==> src/rtl/sonic_constants.sv <==
// sonic_constants: SoNIC control register addresses shared by the command path and IRQ generator
`ifndef SONIC_REG_CNTL_DW0
`define SONIC_REG_CNTL_DW0 8'h00
`define SONIC_REG_CNTL_DW1 8'h04
`define SONIC_REG_CNTL_DW2 8'h08
`define SONIC_REG_CNTL_DW3 8'h0C
`define SONIC_REG_CNTL_DW4 8'h10
`define SONIC_REG_CNTL_DW5 8'h14
`endif

==> src/rtl/sonic_irq_pkg.sv <==
// sonic_irq_pkg: FSM states and DW0 field layout for the SoNIC interrupt generator
package sonic_irq_pkg;
    typedef enum logic [1:0] {
        IDLE    = 2'd0,
        REQ     = 2'd1,
        HOLDOFF = 2'd2
    } irq_state_e;
    localparam int IRQ_EN_BIT   = 0;
    localparam int CLR_PEND_BIT = 1;
    localparam int MSI_NUM_LSB  = 4;
    localparam int MSI_NUM_MSB  = 8;
    localparam int COALESCE_LSB = 16;
    localparam int COALESCE_MSB = 31;
endpackage

==> src/rtl/sonic_irq_blk_counter.sv <==
// sonic_irq_blk_counter: groups RX words into blocks, tracks pending and total block counts
// Ports: clk_in/rstn (sync active-low), word_valid_i (one per 128-bit word),
//        blk_size_i (words per block, 0 disables), size_wr_i (restart current block),
//        dec_i/dec_amt_i (consume pending blocks), clr_i (drop all pending),
//        pend_o (saturating pending blocks), block_seq_o (wrapping completed blocks)
module sonic_irq_blk_counter
    import sonic_irq_pkg::*;
#(
    parameter int PEND_WIDTH = 16
) (
    input  logic                  clk_in,
    input  logic                  rstn,
    input  logic                  word_valid_i,
    input  logic [31:0]           blk_size_i,
    input  logic                  size_wr_i,
    input  logic                  dec_i,
    input  logic [15:0]           dec_amt_i,
    input  logic                  clr_i,
    output logic [PEND_WIDTH-1:0] pend_o,
    output logic [31:0]           block_seq_o
);
    logic [31:0]           word_cnt_q, word_cnt_d;
    logic [PEND_WIDTH-1:0] pend_q, pend_d, pend_inc;
    logic [31:0]           seq_q;
    logic                  done;
    assign done = word_valid_i && blk_size_i != 32'd0 && word_cnt_q == blk_size_i - 32'd1;
    always_comb begin
        word_cnt_d = size_wr_i ? 32'd0 :
                     (word_valid_i && blk_size_i != 32'd0) ? (done ? 32'd0 : word_cnt_q + 32'd1) :
                     word_cnt_q;
        // increment first, then consume, then clear: clear discards a same-cycle completion
        pend_inc = (done && !(&pend_q)) ? pend_q + 1'b1 : pend_q;
        pend_d = !dec_i ? pend_inc :
                 (32'(pend_inc) >= 32'(dec_amt_i)) ? PEND_WIDTH'(32'(pend_inc) - 32'(dec_amt_i)) : '0;
        pend_d = clr_i ? '0 : pend_d;
    end
    always_ff @(posedge clk_in) begin
        if (!rstn) begin
            word_cnt_q <= '0;
            pend_q     <= '0;
            seq_q      <= '0;
        end else begin
            word_cnt_q <= word_cnt_d;
            pend_q     <= pend_d;
            seq_q      <= seq_q + 32'(done);
        end
    end
    assign pend_o      = pend_q;
    assign block_seq_o = seq_q;
endmodule

==> src/rtl/sonic_irq_gen.sv <==
// sonic_irq_gen: IRQ register file, RX block coalescing and MSI request generation for SoNIC
// Ports: clk_in/rstn (sync active-low); irq_prg_wrena/wrdata/addr write the DW0..DW3 registers,
//        irq_prg_rddata is the registered readback; rx_word_valid counts RX ring words;
//        rx_block_size/irq_wb_addr export DW3 and {DW2,DW1}; block_seq counts completed blocks;
//        app_msi_req/ack/num form the MSI handshake; irq_busy is high outside IDLE.
// Build option: SONIC_IRQ_STATS_EN adds irq_sent (DW4) and pend_max (DW5) readback.
`ifndef SONIC_REG_CNTL_DW0
`define SONIC_REG_CNTL_DW0 8'h00
`define SONIC_REG_CNTL_DW1 8'h04
`define SONIC_REG_CNTL_DW2 8'h08
`define SONIC_REG_CNTL_DW3 8'h0C
`define SONIC_REG_CNTL_DW4 8'h10
`define SONIC_REG_CNTL_DW5 8'h14
`endif
module sonic_irq_gen
    import sonic_irq_pkg::*;
#(
    parameter int HOLDOFF_CYCLES = 64,
    parameter int PEND_WIDTH     = 16
) (
    input  logic        clk_in,
    input  logic        rstn,
    input  logic        irq_prg_wrena,
    input  logic [31:0] irq_prg_wrdata,
    input  logic [7:0]  irq_prg_addr,
    output logic [31:0] irq_prg_rddata,
    input  logic        rx_word_valid,
    output logic [31:0] rx_block_size,
    output logic [63:0] irq_wb_addr,
    output logic [31:0] block_seq,
    output logic        app_msi_req,
    input  logic        app_msi_ack,
    output logic [4:0]  app_msi_num,
    output logic        irq_busy
);
    logic                  irq_en_q;
    logic [4:0]            msi_num_q, req_num_q, req_num_d;
    logic [15:0]           coalesce_q, coal_eff;
    logic [31:0]           wb_lo_q, wb_hi_q, blk_size_q, rddata_q, rd_d, stats_rd, hold_cnt_q, hold_cnt_d;
    irq_state_e            state_q, state_d;
    logic [PEND_WIDTH-1:0] pend;
    logic                  wr_dw0, clr_pend, msi_acc, unused_wrdata;
    assign wr_dw0        = irq_prg_wrena && irq_prg_addr == `SONIC_REG_CNTL_DW0;
    assign clr_pend      = wr_dw0 && irq_prg_wrdata[CLR_PEND_BIT];
    assign coal_eff      = (coalesce_q == 16'd0) ? 16'd1 : coalesce_q;
    assign msi_acc       = state_q == REQ && app_msi_ack;
    assign unused_wrdata = ^{irq_prg_wrdata[15:9], irq_prg_wrdata[3:2]};
    sonic_irq_blk_counter #(.PEND_WIDTH(PEND_WIDTH)) u_cnt (
        .clk_in      (clk_in),
        .rstn        (rstn),
        .word_valid_i(rx_word_valid),
        .blk_size_i  (blk_size_q),
        .size_wr_i   (irq_prg_wrena && irq_prg_addr == `SONIC_REG_CNTL_DW3),
        .dec_i       (msi_acc),
        .dec_amt_i   (coal_eff),
        .clr_i       (clr_pend),
        .pend_o      (pend),
        .block_seq_o (block_seq)
    );
`ifdef SONIC_IRQ_STATS_EN
    logic [31:0] irq_sent_q;
    logic [15:0] pend_max_q;
    always_ff @(posedge clk_in) begin
        if (!rstn || clr_pend) begin
            irq_sent_q <= '0;
            pend_max_q <= '0;
        end else begin
            irq_sent_q <= irq_sent_q + 32'(msi_acc);
            pend_max_q <= (16'(pend) > pend_max_q) ? 16'(pend) : pend_max_q;
        end
    end
    assign stats_rd = (irq_prg_addr == `SONIC_REG_CNTL_DW4) ? irq_sent_q :
                      (irq_prg_addr == `SONIC_REG_CNTL_DW5) ? {16'h0, pend_max_q} : 32'd0;
`else
    assign stats_rd = 32'd0;
`endif
    assign rd_d = (irq_prg_addr == `SONIC_REG_CNTL_DW0) ? {coalesce_q, 7'd0, msi_num_q, 3'd0, irq_en_q} :
                  (irq_prg_addr == `SONIC_REG_CNTL_DW1) ? wb_lo_q :
                  (irq_prg_addr == `SONIC_REG_CNTL_DW2) ? wb_hi_q :
                  (irq_prg_addr == `SONIC_REG_CNTL_DW3) ? blk_size_q : stats_rd;
    // the vector is captured on entry to REQ so DW0 writes cannot disturb a request in flight
    always_comb begin
        state_d    = state_q;
        hold_cnt_d = hold_cnt_q;
        req_num_d  = req_num_q;
        unique case (state_q)
            IDLE: if (irq_en_q && 32'(pend) >= 32'(coal_eff)) begin
                state_d   = REQ;
                req_num_d = msi_num_q;
            end
            REQ: if (app_msi_ack) begin
                state_d    = HOLDOFF;
                hold_cnt_d = '0;
            end
            HOLDOFF: begin
                state_d    = (hold_cnt_q + 32'd1 >= 32'(HOLDOFF_CYCLES)) ? IDLE : HOLDOFF;
                hold_cnt_d = hold_cnt_q + 32'd1;
            end
            default: state_d = IDLE;
        endcase
    end
    always_ff @(posedge clk_in) begin
        if (!rstn) begin
            irq_en_q   <= 1'b0;
            msi_num_q  <= '0;
            coalesce_q <= '0;
            wb_lo_q    <= '0;
            wb_hi_q    <= '0;
            blk_size_q <= '0;
            rddata_q   <= '0;
            req_num_q  <= '0;
            hold_cnt_q <= '0;
            state_q    <= IDLE;
        end else begin
            if (wr_dw0) begin
                irq_en_q   <= irq_prg_wrdata[IRQ_EN_BIT];
                msi_num_q  <= irq_prg_wrdata[MSI_NUM_MSB:MSI_NUM_LSB];
                coalesce_q <= irq_prg_wrdata[COALESCE_MSB:COALESCE_LSB];
            end
            if (irq_prg_wrena && irq_prg_addr == `SONIC_REG_CNTL_DW1) wb_lo_q <= irq_prg_wrdata;
            if (irq_prg_wrena && irq_prg_addr == `SONIC_REG_CNTL_DW2) wb_hi_q <= irq_prg_wrdata;
            if (irq_prg_wrena && irq_prg_addr == `SONIC_REG_CNTL_DW3) blk_size_q <= irq_prg_wrdata;
            rddata_q   <= rd_d;
            req_num_q  <= req_num_d;
            hold_cnt_q <= hold_cnt_d;
            state_q    <= state_d;
        end
    end
    assign irq_prg_rddata = rddata_q;
    assign rx_block_size  = blk_size_q;
    assign irq_wb_addr    = {wb_hi_q, wb_lo_q};
    assign app_msi_req    = state_q == REQ;
    assign app_msi_num    = req_num_q;
    assign irq_busy       = state_q != IDLE;
endmodule

==> config.mk <==
export PLATFORM = asap7
export DESIGN_NAME = sonic_irq_gen
export DESIGN_NICKNAME = d
export VERILOG_FILES = /design/src/rtl/sonic_constants.sv /design/src/rtl/sonic_irq_pkg.sv /design/src/rtl/sonic_irq_blk_counter.sv /design/src/rtl/sonic_irq_gen.sv
export SDC_FILE = /design/constraint.sdc
export NUM_CORES = 1
export LEC_CHECK = 0
export ABC_AREA = 1
export BUFFER_PORTS_ARGS = -buffer_cell BUFx2_ASAP7_75t_R
export CAP_MARGIN = 30
export CORE_ASPECT_RATIO = 1.2
export CORE_UTILIZATION = 40
export CORNER = BC
export CTS_BUF_LIST = BUFx8_ASAP7_75t_R
export CTS_CLUSTER_DIAMETER = 50
export DETAILED_ROUTE_END_ITERATION = 7
export GPL_ROUTABILITY_DRIVEN = 0
export PLACE_DENSITY = 0.68
export SLEW_MARGIN = 20
export SYNTH_ARGS = -nofsm -noshare
export SYNTH_HDL_FRONTEND = slang
export SYNTH_SLANG_ARGS = --single-unit
==> constraint.sdc <==
# times in ps, capacitances in fF
create_clock -name clk_in -period 1253 [get_ports clk_in]
set_clock_uncertainty 15 [all_clocks]
set_input_delay 187.95 -clock clk_in [delete_from_list [all_inputs] [get_ports clk_in]]
set_output_delay 187.95 -clock clk_in [all_outputs]
set_load 1 [all_outputs]
==> qor.tcl, run 1 <==
set qor(setup-violations-final) 0
set qor(power.static_leakage_nw) 200
set qor(period_minus_slack_ps) 591
set qor(powerDensity_nw_per_um2) 2230
set qor(path_delay_family) {simple AND/OR/NAND/NOR gates}
set qor(first_global_vias) 18408
set qor(port_buffers) 211
set qor(kind_of_launch_point_of_the_worst_setup_path) {register}
set qor(synth_nets) 2294
set qor(numClockSinks) 269
set qor(cp_cell_sequence) {NAND2x2 > NOR2x2 > NAND2x2 > NOR2x2 > NAND2x2 > NOR2x2 > NAND2x1 > AOI21x1 > NAND3x1 > NOR2x2 > NAND2x1 > NOR3x1 > XNOR2x2 > FAx1 > AOI21x1 > OAI21x1 > NOR2x2 > OAI21x1 > AOI21x1 > BUFx6f > OAI21x1 > AOI21x1}
set qor(timing.rr.end) {u_cnt.pend_o[0]}
set qor(cts.path.max_buffers) 3
set qor(dr_wl_m4_um) 673
set qor(detailedRoute.firstIterationViolations) 367
set qor(rr_startpoint) {rx_block_size[0]}
set qor(switching_power_w) 0.000151
set qor(clkPwrFrac_pct) 45.4
set qor(arrival_ps) 625
set qor(grt_max_degree) 65
set qor(power_report.internal_total_w) 0.000504
set qor(cts_setup_buffers) 0
set qor(hold_end) {u_cnt.block_seq_o[30]}
set qor(worst-slew-pin-transition_ps) 163
set qor(drt_wl_cell_um) 2.53
set qor(timing.fmax_mhz) 1690
set qor(worst_hold_startpoint) {u_cnt.block_seq_o[30]}
set qor(criticalPathCategory) {register to register}
set qor(p_seq_share_pct) 49.6
set qor(reg_to_reg_setup_timing_slack_ps) 662
set qor(wire_length_of_the_first_global_routing_pass_um) 10100
set qor(ctsResizeCount) 0
set qor(final_nets) 2463
set qor(vdd_drop_max_uv) 952
set qor(hold_violations) 0
set qor(die_width_um) 25.6
set qor(synth_seq_area_share_pct) 29.4
set qor(m2_length_um) 2360
set qor(viasPerCell) 7.40
set qor(timing.max_cap.violations) 0
set qor(tritoncts_clock_tree) {done}
set qor(wl_m3_um) 3440
set qor(synth_ff_type) {DFFHQNx1}
set qor(grt_util_all_layers_pct) 10.3
set qor(ioPinCount) 212
set qor(cts_htree_levels) 2
set qor(timing.critical_path.mode_cell) {NOR2x2}
set qor(drt_total_wl_um) 6700
set qor(stage_delay_of_the_slowest_cell_on_the_critical_path_ps) 59
set qor(yosysWarningCount) 1
set qor(async_reset_ff_share_pct) 0
set qor(crit_path_top_delay_cell) {DFFHQNx1}
set qor(fill_cells) 3215
set qor(synthesis.area_um2) 267
set qor(required_worst_endpoint_ps) 1287
set qor(floorplan.die_area_um2) 775
set qor(cts.clk_slew.worst_paths_ps) 11
set qor(synth.ff_latch_count) 269
set qor(dp.final_hpwl_um) 5340
set qor(power.combinational.fraction_pct) 5.0
set qor(numCtsBuffers) 35
set qor(unrepaired_setup_endpoints_after_global_routing) {no}
set qor(drv_slew) 0
set qor(synthesized_instance_count) 2248
set qor(ff2ff_path_depth) 22
set qor(drive_gt1_share_pct) 29.6
set qor(core_area_um2) 661
set qor(post_synth.cell_area_avg_um2) 0.119
set qor(end_kind) {register}
set qor(timing.critical_path.fanout_max) 10
set qor(run_status) {complete, no violations}
set qor(post_synth_num_cell_types) 44
set qor(clockRootBuffer) {BUFx8}
set qor(worst_skew_pair.late_latency_ps) 66
set qor(cts_hold_repair.buffers) 0
set qor(critical_path.n_buffers_inverters) 1
set qor(dp_slack_ps) 633
set qor(slew_headroom_pct) 49.0
set qor(insertedDiodeCount) 0
set qor(setup-tns-final_ps) 0
set qor(share_of_the_cycle_needed_by_the_critical_path_after_routing_pct) 47.2
set qor(post_detailed_route_count_of_antenna_violating_nets) 0
set qor(min_delay_path_depth) 1
set qor(die-height_um) 30.3
set qor(area_delta_synth_final_pct) 10.2
set qor(grt.overflow.total) 0
set qor(start_util_pct) 40.4
set qor(dr.max_layer_used) {M7}
set qor(fin_ws_ps) 662
set qor(switching_share_pct) 23.1
set qor(vias) 19606
set qor(hold_path_class) {register to register}
set qor(drt_pre_antenna_iters) 6
set qor(fp-row-count) 104
set qor(drc) 0
[worst reg2reg max path: cells and delay by family, from the launching register on]
kind	cells	stage delay [ps]
AO/OA/AOI/OAI	7	130
XOR/XNOR	1	36
adder cells (fa/ha/maj)	1	23
buffers and inverters	1	27
flip-flops	1	59
AND/OR/NAND/NOR	12	286
[power groups by stage]
stage / Combinational [W] / Sequential, W / Clock [W]
after floorplan: 0.0000247 / 0.000335 / 0
after global placement: 0.0000316 / 0.000336 / 0
after detailed placement: 0.0000327 / 0.000336 / 0
after CTS: 0.0000328 / 0.000326 / 0.000300
after global routing: 0.0000342 / 0.000325 / 0.000311
final: 0.0000329 / 0.000326 / 0.000298
[how the worst max path moves through the flow]
stage                           end  depth (start not counted)              from  slack [ps]
CTS                 u_cnt.pend_o[0]                         21  rx_block_size[0]         668
floorplan           u_cnt.pend_o[0]                         16     rx_word_valid         731
detailed placement  u_cnt.pend_o[9]                         17     rx_word_valid         633
global route        u_cnt.pend_o[0]                         22  rx_block_size[0]         642
finish              u_cnt.pend_o[0]                         22  rx_block_size[0]         662
global placement    u_cnt.pend_o[9]                         16     rx_word_valid         628
[per-layer routing]
metal | vias to the layer above | global-route usage, %
M5 | 6 | 2.25
M2 | 10668 | 22.0
M4 | 212 | 3.32
M6 | 6 | 0
M3 | 1045 | 22.1
M1 | 7669 | -
M7 | - | 0.157
[cells in the final DEF (no fill, tap or decap), types with 62 or more instances in the layout]
cell type  synthesis  layout
AND2x2            62      62
AND3x1            88      88
AOI21x1          104     104
BUFx2             85     210
DFFHQNx1         269     269
INVx1            389     398
NAND2x1          315     312
NOR2x1           186     186
OA211x2          107     107
OA21x2           100     100
OAI21x1           84      84
XOR2x2            85      85
[synthesized netlist by cell type (5+ instances only)]
cell	n	area share, %
NAND2x1	315	10
NOR2x2	17	0.93
BUFx2	85	2.3
OA211x2	107	4.7
AO32x1	25	1.1
NAND3x1	54	3.2
INVx2	7	0.15
AOI22x1	11	0.60
OR5x1	5	0.22
XOR2x2	85	5.1
AND3x1	88	2.9
NOR3x1	36	2.2
OR3x1	6	0.20
INVx1	389	6.4
AND5x1	18	0.79
NOR2x1	186	6.1
OA21x2	100	3.8
OR4x1	8	0.31
AO21x1	43	1.4
OAI21x1	84	3.7
XNOR2x2	30	1.8
AO22x1	47	2.3
DFFHQNx1	269	29
AOI21x1	104	4.5
AND4x1	16	0.61
AND2x2	62	2.0
NAND2x2	16	0.87
[cell type report]
| class | instances | area (µm²) | share of cell area, % |
|---|---|---|---|
| Tap cell | 208 | 6.07 | 2.06 |
| Multi-Input combinational cell | 1488 | 164 | 55.7 |
| Clock inverter | 17 | 1.56 | 0.530 |
| Clock buffer | 45 | 7.87 | 2.68 |
| Timing Repair Buffer | 225 | 18.8 | 6.39 |
| Inverter | 398 | 17.6 | 5.98 |
| Sequential cell | 269 | 78.4 | 26.7 |
[stage by stage]
stage	util, %	cell area [µm²]	hold slack [ps]	total power, W	std cells
after detailed placement	42.8	283	26.6	0.000368	2582
final	44.5	294	26.5	0.000656	2650
after global placement	42.6	282	25.7	0.000367	2576
after floorplan	-	267	24.8	0.000360	2248
after global routing	44.5	294	27.9	0.000671	2650
after CTS	44.2	292	26.9	0.000658	2644
[kinds of logic after synthesis]
kind of cell	after synthesis	share of synthesized area [%]
xor gates and xnor gates	117	7.04
adders and majority gates	5	0.273
buffers and inverters	491	9.27
and+or+nand+nor	838	31.4
DFF	269	29.4
AOI/OAI and AO/OA	528	22.6
[sequential cells by signal, indices dropped and copies added, names as in the netlist, 2 cells and up]
signal and count:
hold_cnt_q 32, irq_prg_rddata 32, rx_block_size 32, u_cnt.block_seq_o 32, u_cnt.word_cnt_q 32, wb_hi_q 32
wb_lo_q 32, coalesce_q 16, u_cnt.pend_o 16, app_msi_num 5, msi_num_q 5, state_q 2
(Power assumes the default switching activity.)
==> inputs of run 2 (changes only) <==
Clock period 1253 ps to 597 ps, I/O delays scaled along.
==> qor.tcl, run 2 (synthesis gave the netlist of run 1 again) <==
set qor(drt_wl_cell_um) 2.54
set qor(layout_commonest_cell) {INVx1}
set qor(core_area_um2) 661
set qor(die-height_um) 30.3
set qor(dpl.cell_count) 2587
set qor(clockRootBuffer) {BUFx8}
set qor(ioPinCount) 212
set qor(cts.path.max_buffers) 3
set qor(powerDensity_nw_per_um2) 4650
set qor(ctsResizeCount) 0
set qor(die_width_um) 25.6
set qor(totalPowerFinal_w) 0.00136
set qor(setup-tns-final_ps) 0
set qor(path_delay_family) {simple AND/OR/NAND/NOR gates}
set qor(setup-violations-final) 0
set qor(share_of_the_cycle_needed_by_the_critical_path_after_routing_pct) 93.2
set qor(critical_path.n_buffers_inverters) 1
set qor(hold_path_class) {register to register}
set qor(final_cell_mix) {INVx1 (400), NAND2x1 (312), DFFHQNx1 (269), BUFx2 (210), NOR2x1 (186)}
set qor(viasPerCell) 7.46
set qor(cts_hold_repair.buffers) 0
set qor(timing.critical_path.fanout_max) 9
set qor(dr_wl_m4_um) 695
set qor(area_delta_synth_final_pct) 10.0
set qor(numClockSinks) 269
set qor(worst_skew_pair.late_latency_ps) 66
set qor(dp_slack_ps) 43.4
set qor(grt_max_degree) 94
set qor(run_status) {complete, no violations}
set qor(crit_path_top_delay_cell) {DFFHQNx1}
set qor(start_util_pct) 40.4
set qor(drt_pre_antenna_iters) 4
set qor(first_global_vias) 18158
set qor(dp.final_hpwl_um) 5370
set qor(numCtsBuffers) 35
set qor(reg_to_reg_setup_timing_slack_ps) 41
set qor(vdd_drop_max_uv) 1670
set qor(slew_headroom_pct) 48.8
set qor(cts_htree_levels) 2
set qor(dr.max_layer_used) {M7}
set qor(kind_of_launch_point_of_the_worst_setup_path) {register}
set qor(criticalPathCategory) {register to register}
set qor(drive_gt1_share_pct) 29.7
set qor(wl_m3_um) 3450
set qor(final_nets) 2468
set qor(period_minus_slack_ps) 556
set qor(vias) 19814
set qor(finalHoldWorstSlack_ps) 26.6
set qor(timing.max_cap.violations) 0
set qor(grt.overflow.total) 0
set qor(end_kind) {register}
set qor(drc) 0
set qor(port_buffers) 211
set qor(tritoncts_clock_tree) {done}
set qor(post_detailed_route_count_of_antenna_violating_nets) 0
set qor(stage_delay_of_the_slowest_cell_on_the_critical_path_ps) 58
set qor(timing.fmax_mhz) 1800
set qor(grt_util_all_layers_pct) 10.3
set qor(fin_ws_ps) 40.7
set qor(drv_slew) 0
set qor(timing.critical_path.mode_cell) {NOR2x2}
set qor(fill_cells) 3230
set qor(final_cell_count_no_fill) 2655
set qor(m2_length_um) 2380
set qor(floorplan.die_area_um2) 775
set qor(arrival_ps) 598
set qor(fp-row-count) 104
set qor(required_worst_endpoint_ps) 639
set qor(hold_violations) 0
set qor(cts_setup_buffers) 0
set qor(cts.clk_slew.worst_paths_ps) 11
set qor(detailedRoute.firstIterationViolations) 408
set qor(wire_length_of_the_first_global_routing_pass_um) 10100
set qor(cp_cell_sequence) {NAND2x2 > NOR2x2 > NAND2x2 > NOR2x2 > NAND2x2 > NOR2x2 > NAND2x1 > AOI21x1 > NAND3x1 > NOR2x2 > NAND2x1 > NOR3x1 > XNOR2x2 > FAx1 > AOI21x1 > OAI21x1 > NOR2x2 > OAI21x1 > AOI21x1 > BUFx3 > NAND2x1 > AOI21x1}
set qor(unrepaired_setup_endpoints_after_global_routing) {no}
set qor(insertedDiodeCount) 0
set qor(worst-slew-pin-transition_ps) 164
set qor(drt_total_wl_um) 6730
set qor(power.static_leakage_nw) 199
## run 2: worst register-to-register path: cells and delay by family (launching register included)
kind	cells	stage delay, ps
xor+xnor	1	32
flops	1	58
buf+inv	1	23
fa+ha+maj	1	27
compound gates	6	94
simple gates	13	300
## run 2: routing by layer
metal / vias to the layer above / GRT usage [%]
M1: 7680 / -
M4: 185 / 3.16
M3: 1122 / 22.2
M2: 10823 / 22.1
M6: 2 / 0
M5: 2 / 2.22
M7: - / 0
## run 2: power breakdown
| group | leakage, nW | internal (W) | total (W) | switching (W) |
|---|---|---|---|---|
| clock network | 7.35 | 0.000343 | 0.000613 | 0.000270 |
| registers | 44.4 | 0.000682 | 0.000683 | 0.00000116 |
| logic | 148 | 0.0000250 | 0.0000685 | 0.0000433 |
| total | 199 | 0.00105 | 0.00136 | 0.000314 |
## run 2: worst paths after layout
kind	endpoint	cells past startpoint	startpoint
worst max-delay path	u_cnt.pend_o[10]	22	rx_block_size[0]
worst min register to register	u_cnt.block_seq_o[27]	1	u_cnt.block_seq_o[27]
worst max register to register	u_cnt.pend_o[10]	22	rx_block_size[0]
worst min-delay path	u_cnt.block_seq_o[27]	1	u_cnt.block_seq_o[27]
## run 2: final cells by class
class | count | area [µm²] | area share (%)
inverters | 398 | 17.6 | 5.99
clock buffers | 44 | 7.70 | 2.62
clock inverters | 18 | 1.55 | 0.526
well taps | 208 | 6.07 | 2.07
multi-input cells | 1488 | 164 | 55.8
flip-flops and latches | 269 | 78.4 | 26.7
repair buffers | 230 | 18.5 | 6.29
## run 2: stage by stage
stage | util (%) | area [µm²]
6_report | 44.4 | 294
3_5_place_dp | 42.7 | 283
4_1_cts | 44.1 | 292
2_1_floorplan | - | 267
5_1_grt | 44.4 | 294
3_3_place_gp | 42.7 | 283
==> inputs of run 3 (changes only) <==
Settings changed: CORE_UTILIZATION 40 to 45, PLACE_DENSITY 0.68 to 0.73.
==> qor.tcl, run 3 (synthesis gave the netlist of run 1 again) <==
set qor(run_status) {complete, no violations}
set qor(timing.max_cap.violations) 0
set qor(timing.critical_path.fanout_max) 9
set qor(groute.layer.m3.usage_pct) 24.3
set qor(drt_wl_cell_um) 2.46
set qor(criticalPathCategory) {register to register}
set qor(grt_max_degree) 138
set qor(floorplan.die_area_um2) 695
set qor(drive_gt1_share_pct) 29.9
set qor(drv_slew) 0
set qor(clockRootBuffer) {BUFx8}
set qor(fill_cells) 2973
set qor(cts_hold_repair.buffers) 0
set qor(area_delta_synth_final_pct) 9.82
set qor(unrepaired_setup_endpoints_after_global_routing) {no}
set qor(worst_skew_pair.late_latency_ps) 64
set qor(hold_path_class) {register to register}
set qor(cts_setup_buffers) 0
set qor(numCtsBuffers) 34
set qor(powerDensity_nw_per_um2) 4630
set qor(layout_commonest_cell) {INVx1}
set qor(p_seq_share_pct) 50.4
set qor(viasPerCell) 7.45
set qor(grt.overflow.total) 0
set qor(start_util_pct) 45.4
set qor(hold_violations) 0
set qor(vdd_drop_max_uv) 1740
set qor(arrival_ps) 606
set qor(wire_length_of_the_first_global_routing_pass_um) 9850
set qor(final_cell_mix) {INVx1 (396), NAND2x1 (312), DFFHQNx1 (269), BUFx2 (210), NOR2x1 (186)}
set qor(cts_htree_levels) 2
set qor(period_minus_slack_ps) 572
set qor(dp_slack_ps) 34.5
set qor(final_nets) 2469
set qor(cts.clk_slew.worst_paths_ps) 12
set qor(die-height_um) 28.7
set qor(dp.final_hpwl_um) 5190
set qor(switching_power_w) 0.000308
set qor(power.combinational.fraction_pct) 5.1
set qor(setup-tns-final_ps) 0
set qor(area_taken_by_multi_input_logic_gates_um2) 164
set qor(fin_ws_ps) 24.8
set qor(slew_headroom_pct) 4.17
set qor(required_worst_endpoint_ps) 631
set qor(port_buffers) 211
set qor(stage_delay_of_the_slowest_cell_on_the_critical_path_ps) 58
set qor(ioPinCount) 212
set qor(clkPwrFrac_pct) 44.6
set qor(layout.area.seq_um2) 78.4
set qor(vias) 19704
set qor(grt_util_m2_pct) 23.2
set qor(gr-max-usage-layer) {M3}
set qor(grt_util_all_layers_pct) 11.1
set qor(fp-row-count) 98
set qor(die_width_um) 24.2
set qor(detailedRoute.firstIterationViolations) 370
set qor(post_detailed_route_count_of_antenna_violating_nets) 0
set qor(worst-slew-pin-transition_ps) 307
set qor(drt_pre_antenna_iters) 4
set qor(timing.critical_path.mode_cell) {NOR2x2}
set qor(switching_share_pct) 22.7
set qor(groute.layer.m4.usage_pct) 3.76
set qor(reg_to_reg_setup_timing_slack_ps) 25
set qor(drc) 0
set qor(cp_cell_sequence) {NAND2x2 > NOR2x2 > NAND2x2 > NOR2x2 > NAND2x2 > NOR2x2 > NAND2x1 > AOI21x1 > NAND3x1 > NOR2x2 > NAND2x1 > NOR3x1 > XNOR2x2 > FAx1 > AOI21x1 > OAI21x1 > NOR2x2 > OAI21x1 > AOI21x1 > BUFx6f > OAI21x1 > AOI21x1}
set qor(first_global_vias) 18239
set qor(power_report.internal_total_w) 0.00105
set qor(timing.fmax_mhz) 1750
set qor(cts.path.max_buffers) 3
set qor(core_area_um2) 587
set qor(crit_path_top_delay_cell) {DFFHQNx1}
set qor(tritoncts_clock_tree) {done}
set qor(end_kind) {register}
set qor(power.static_leakage_nw) 200
set qor(share_of_the_cycle_needed_by_the_critical_path_after_routing_pct) 95.8
set qor(drt_total_wl_um) 6500
set qor(insertedDiodeCount) 0
set qor(setup-violations-final) 0
set qor(numClockSinks) 269
set qor(kind_of_launch_point_of_the_worst_setup_path) {register}
set qor(ctsResizeCount) 0
==> run 3: cell count changes in the layout (fill, tap and decap cells not counted), sizes merged <==
cell,before,now
BUF,274,276
CKINVDC,2,0
INV,414,416
==> run 3: per-stage QoR <==
stage	hold WS [ps]	power (W)	instance area (µm²)	cells	util, %
after detailed placement	26.1	0.000772	282	2577	48.1
after global placement	25.9	0.000771	282	2577	48.1
after floorplan	24.8	0.000755	267	2248	-
after global routing	26.6	0.00138	293	2645	49.9
after CTS	26.0	0.00136	291	2639	49.6
final	26.2	0.00136	293	2645	49.9
==> run 3: final timing paths <==
check	startpoint	endpoint	cells after the start
setup / recovery	rx_block_size[1]	u_cnt.pend_o[0]	22
hold / removal	u_cnt.block_seq_o[27]	u_cnt.block_seq_o[27]	1
setup reg to reg	rx_block_size[1]	u_cnt.pend_o[0]	22
hold reg to reg	u_cnt.block_seq_o[27]	u_cnt.block_seq_o[27]	1
==> run 3: worst max-delay path, delay by kind of cell, from the launching register on <==
| family | cells | cell delay, ps |
|---|---|---|
| buf+inv | 1 | 24 |
| flops | 1 | 58 |
| simple gates | 12 | 265 |
| xor+xnor | 1 | 34 |
| fa+ha+maj | 1 | 22 |
| compound gates | 7 | 123 |
==> run 3: cell type report <==
class	count	area share (%)
multi-input combinational	1488	55.9
sequential	269	26.8
timing repair buffer	232	6.40
inverter	398	6.00
clock buffer	44	2.63
tap	196	1.95
clock inverter	18	0.348
==> run 3: power by group through the flow <==
stage | Sequential [W] | Combinational (W) | Clock, W
after detailed placement | 0.000704 | 0.0000676 | 0
after global placement | 0.000704 | 0.0000671 | 0
after floorplan | 0.000704 | 0.0000516 | 0
final | 0.000683 | 0.0000686 | 0.000604
after global routing | 0.000682 | 0.0000712 | 0.000631
after CTS | 0.000683 | 0.0000677 | 0.000607
==> run 3: metal layers <==
metal  wire length, µm  up-vias
M7                   0        -
M6                   6        2
M5                 208        5
M4                 695      190
M3                3350     1103
M2                2240    10721
M1                   -     7683
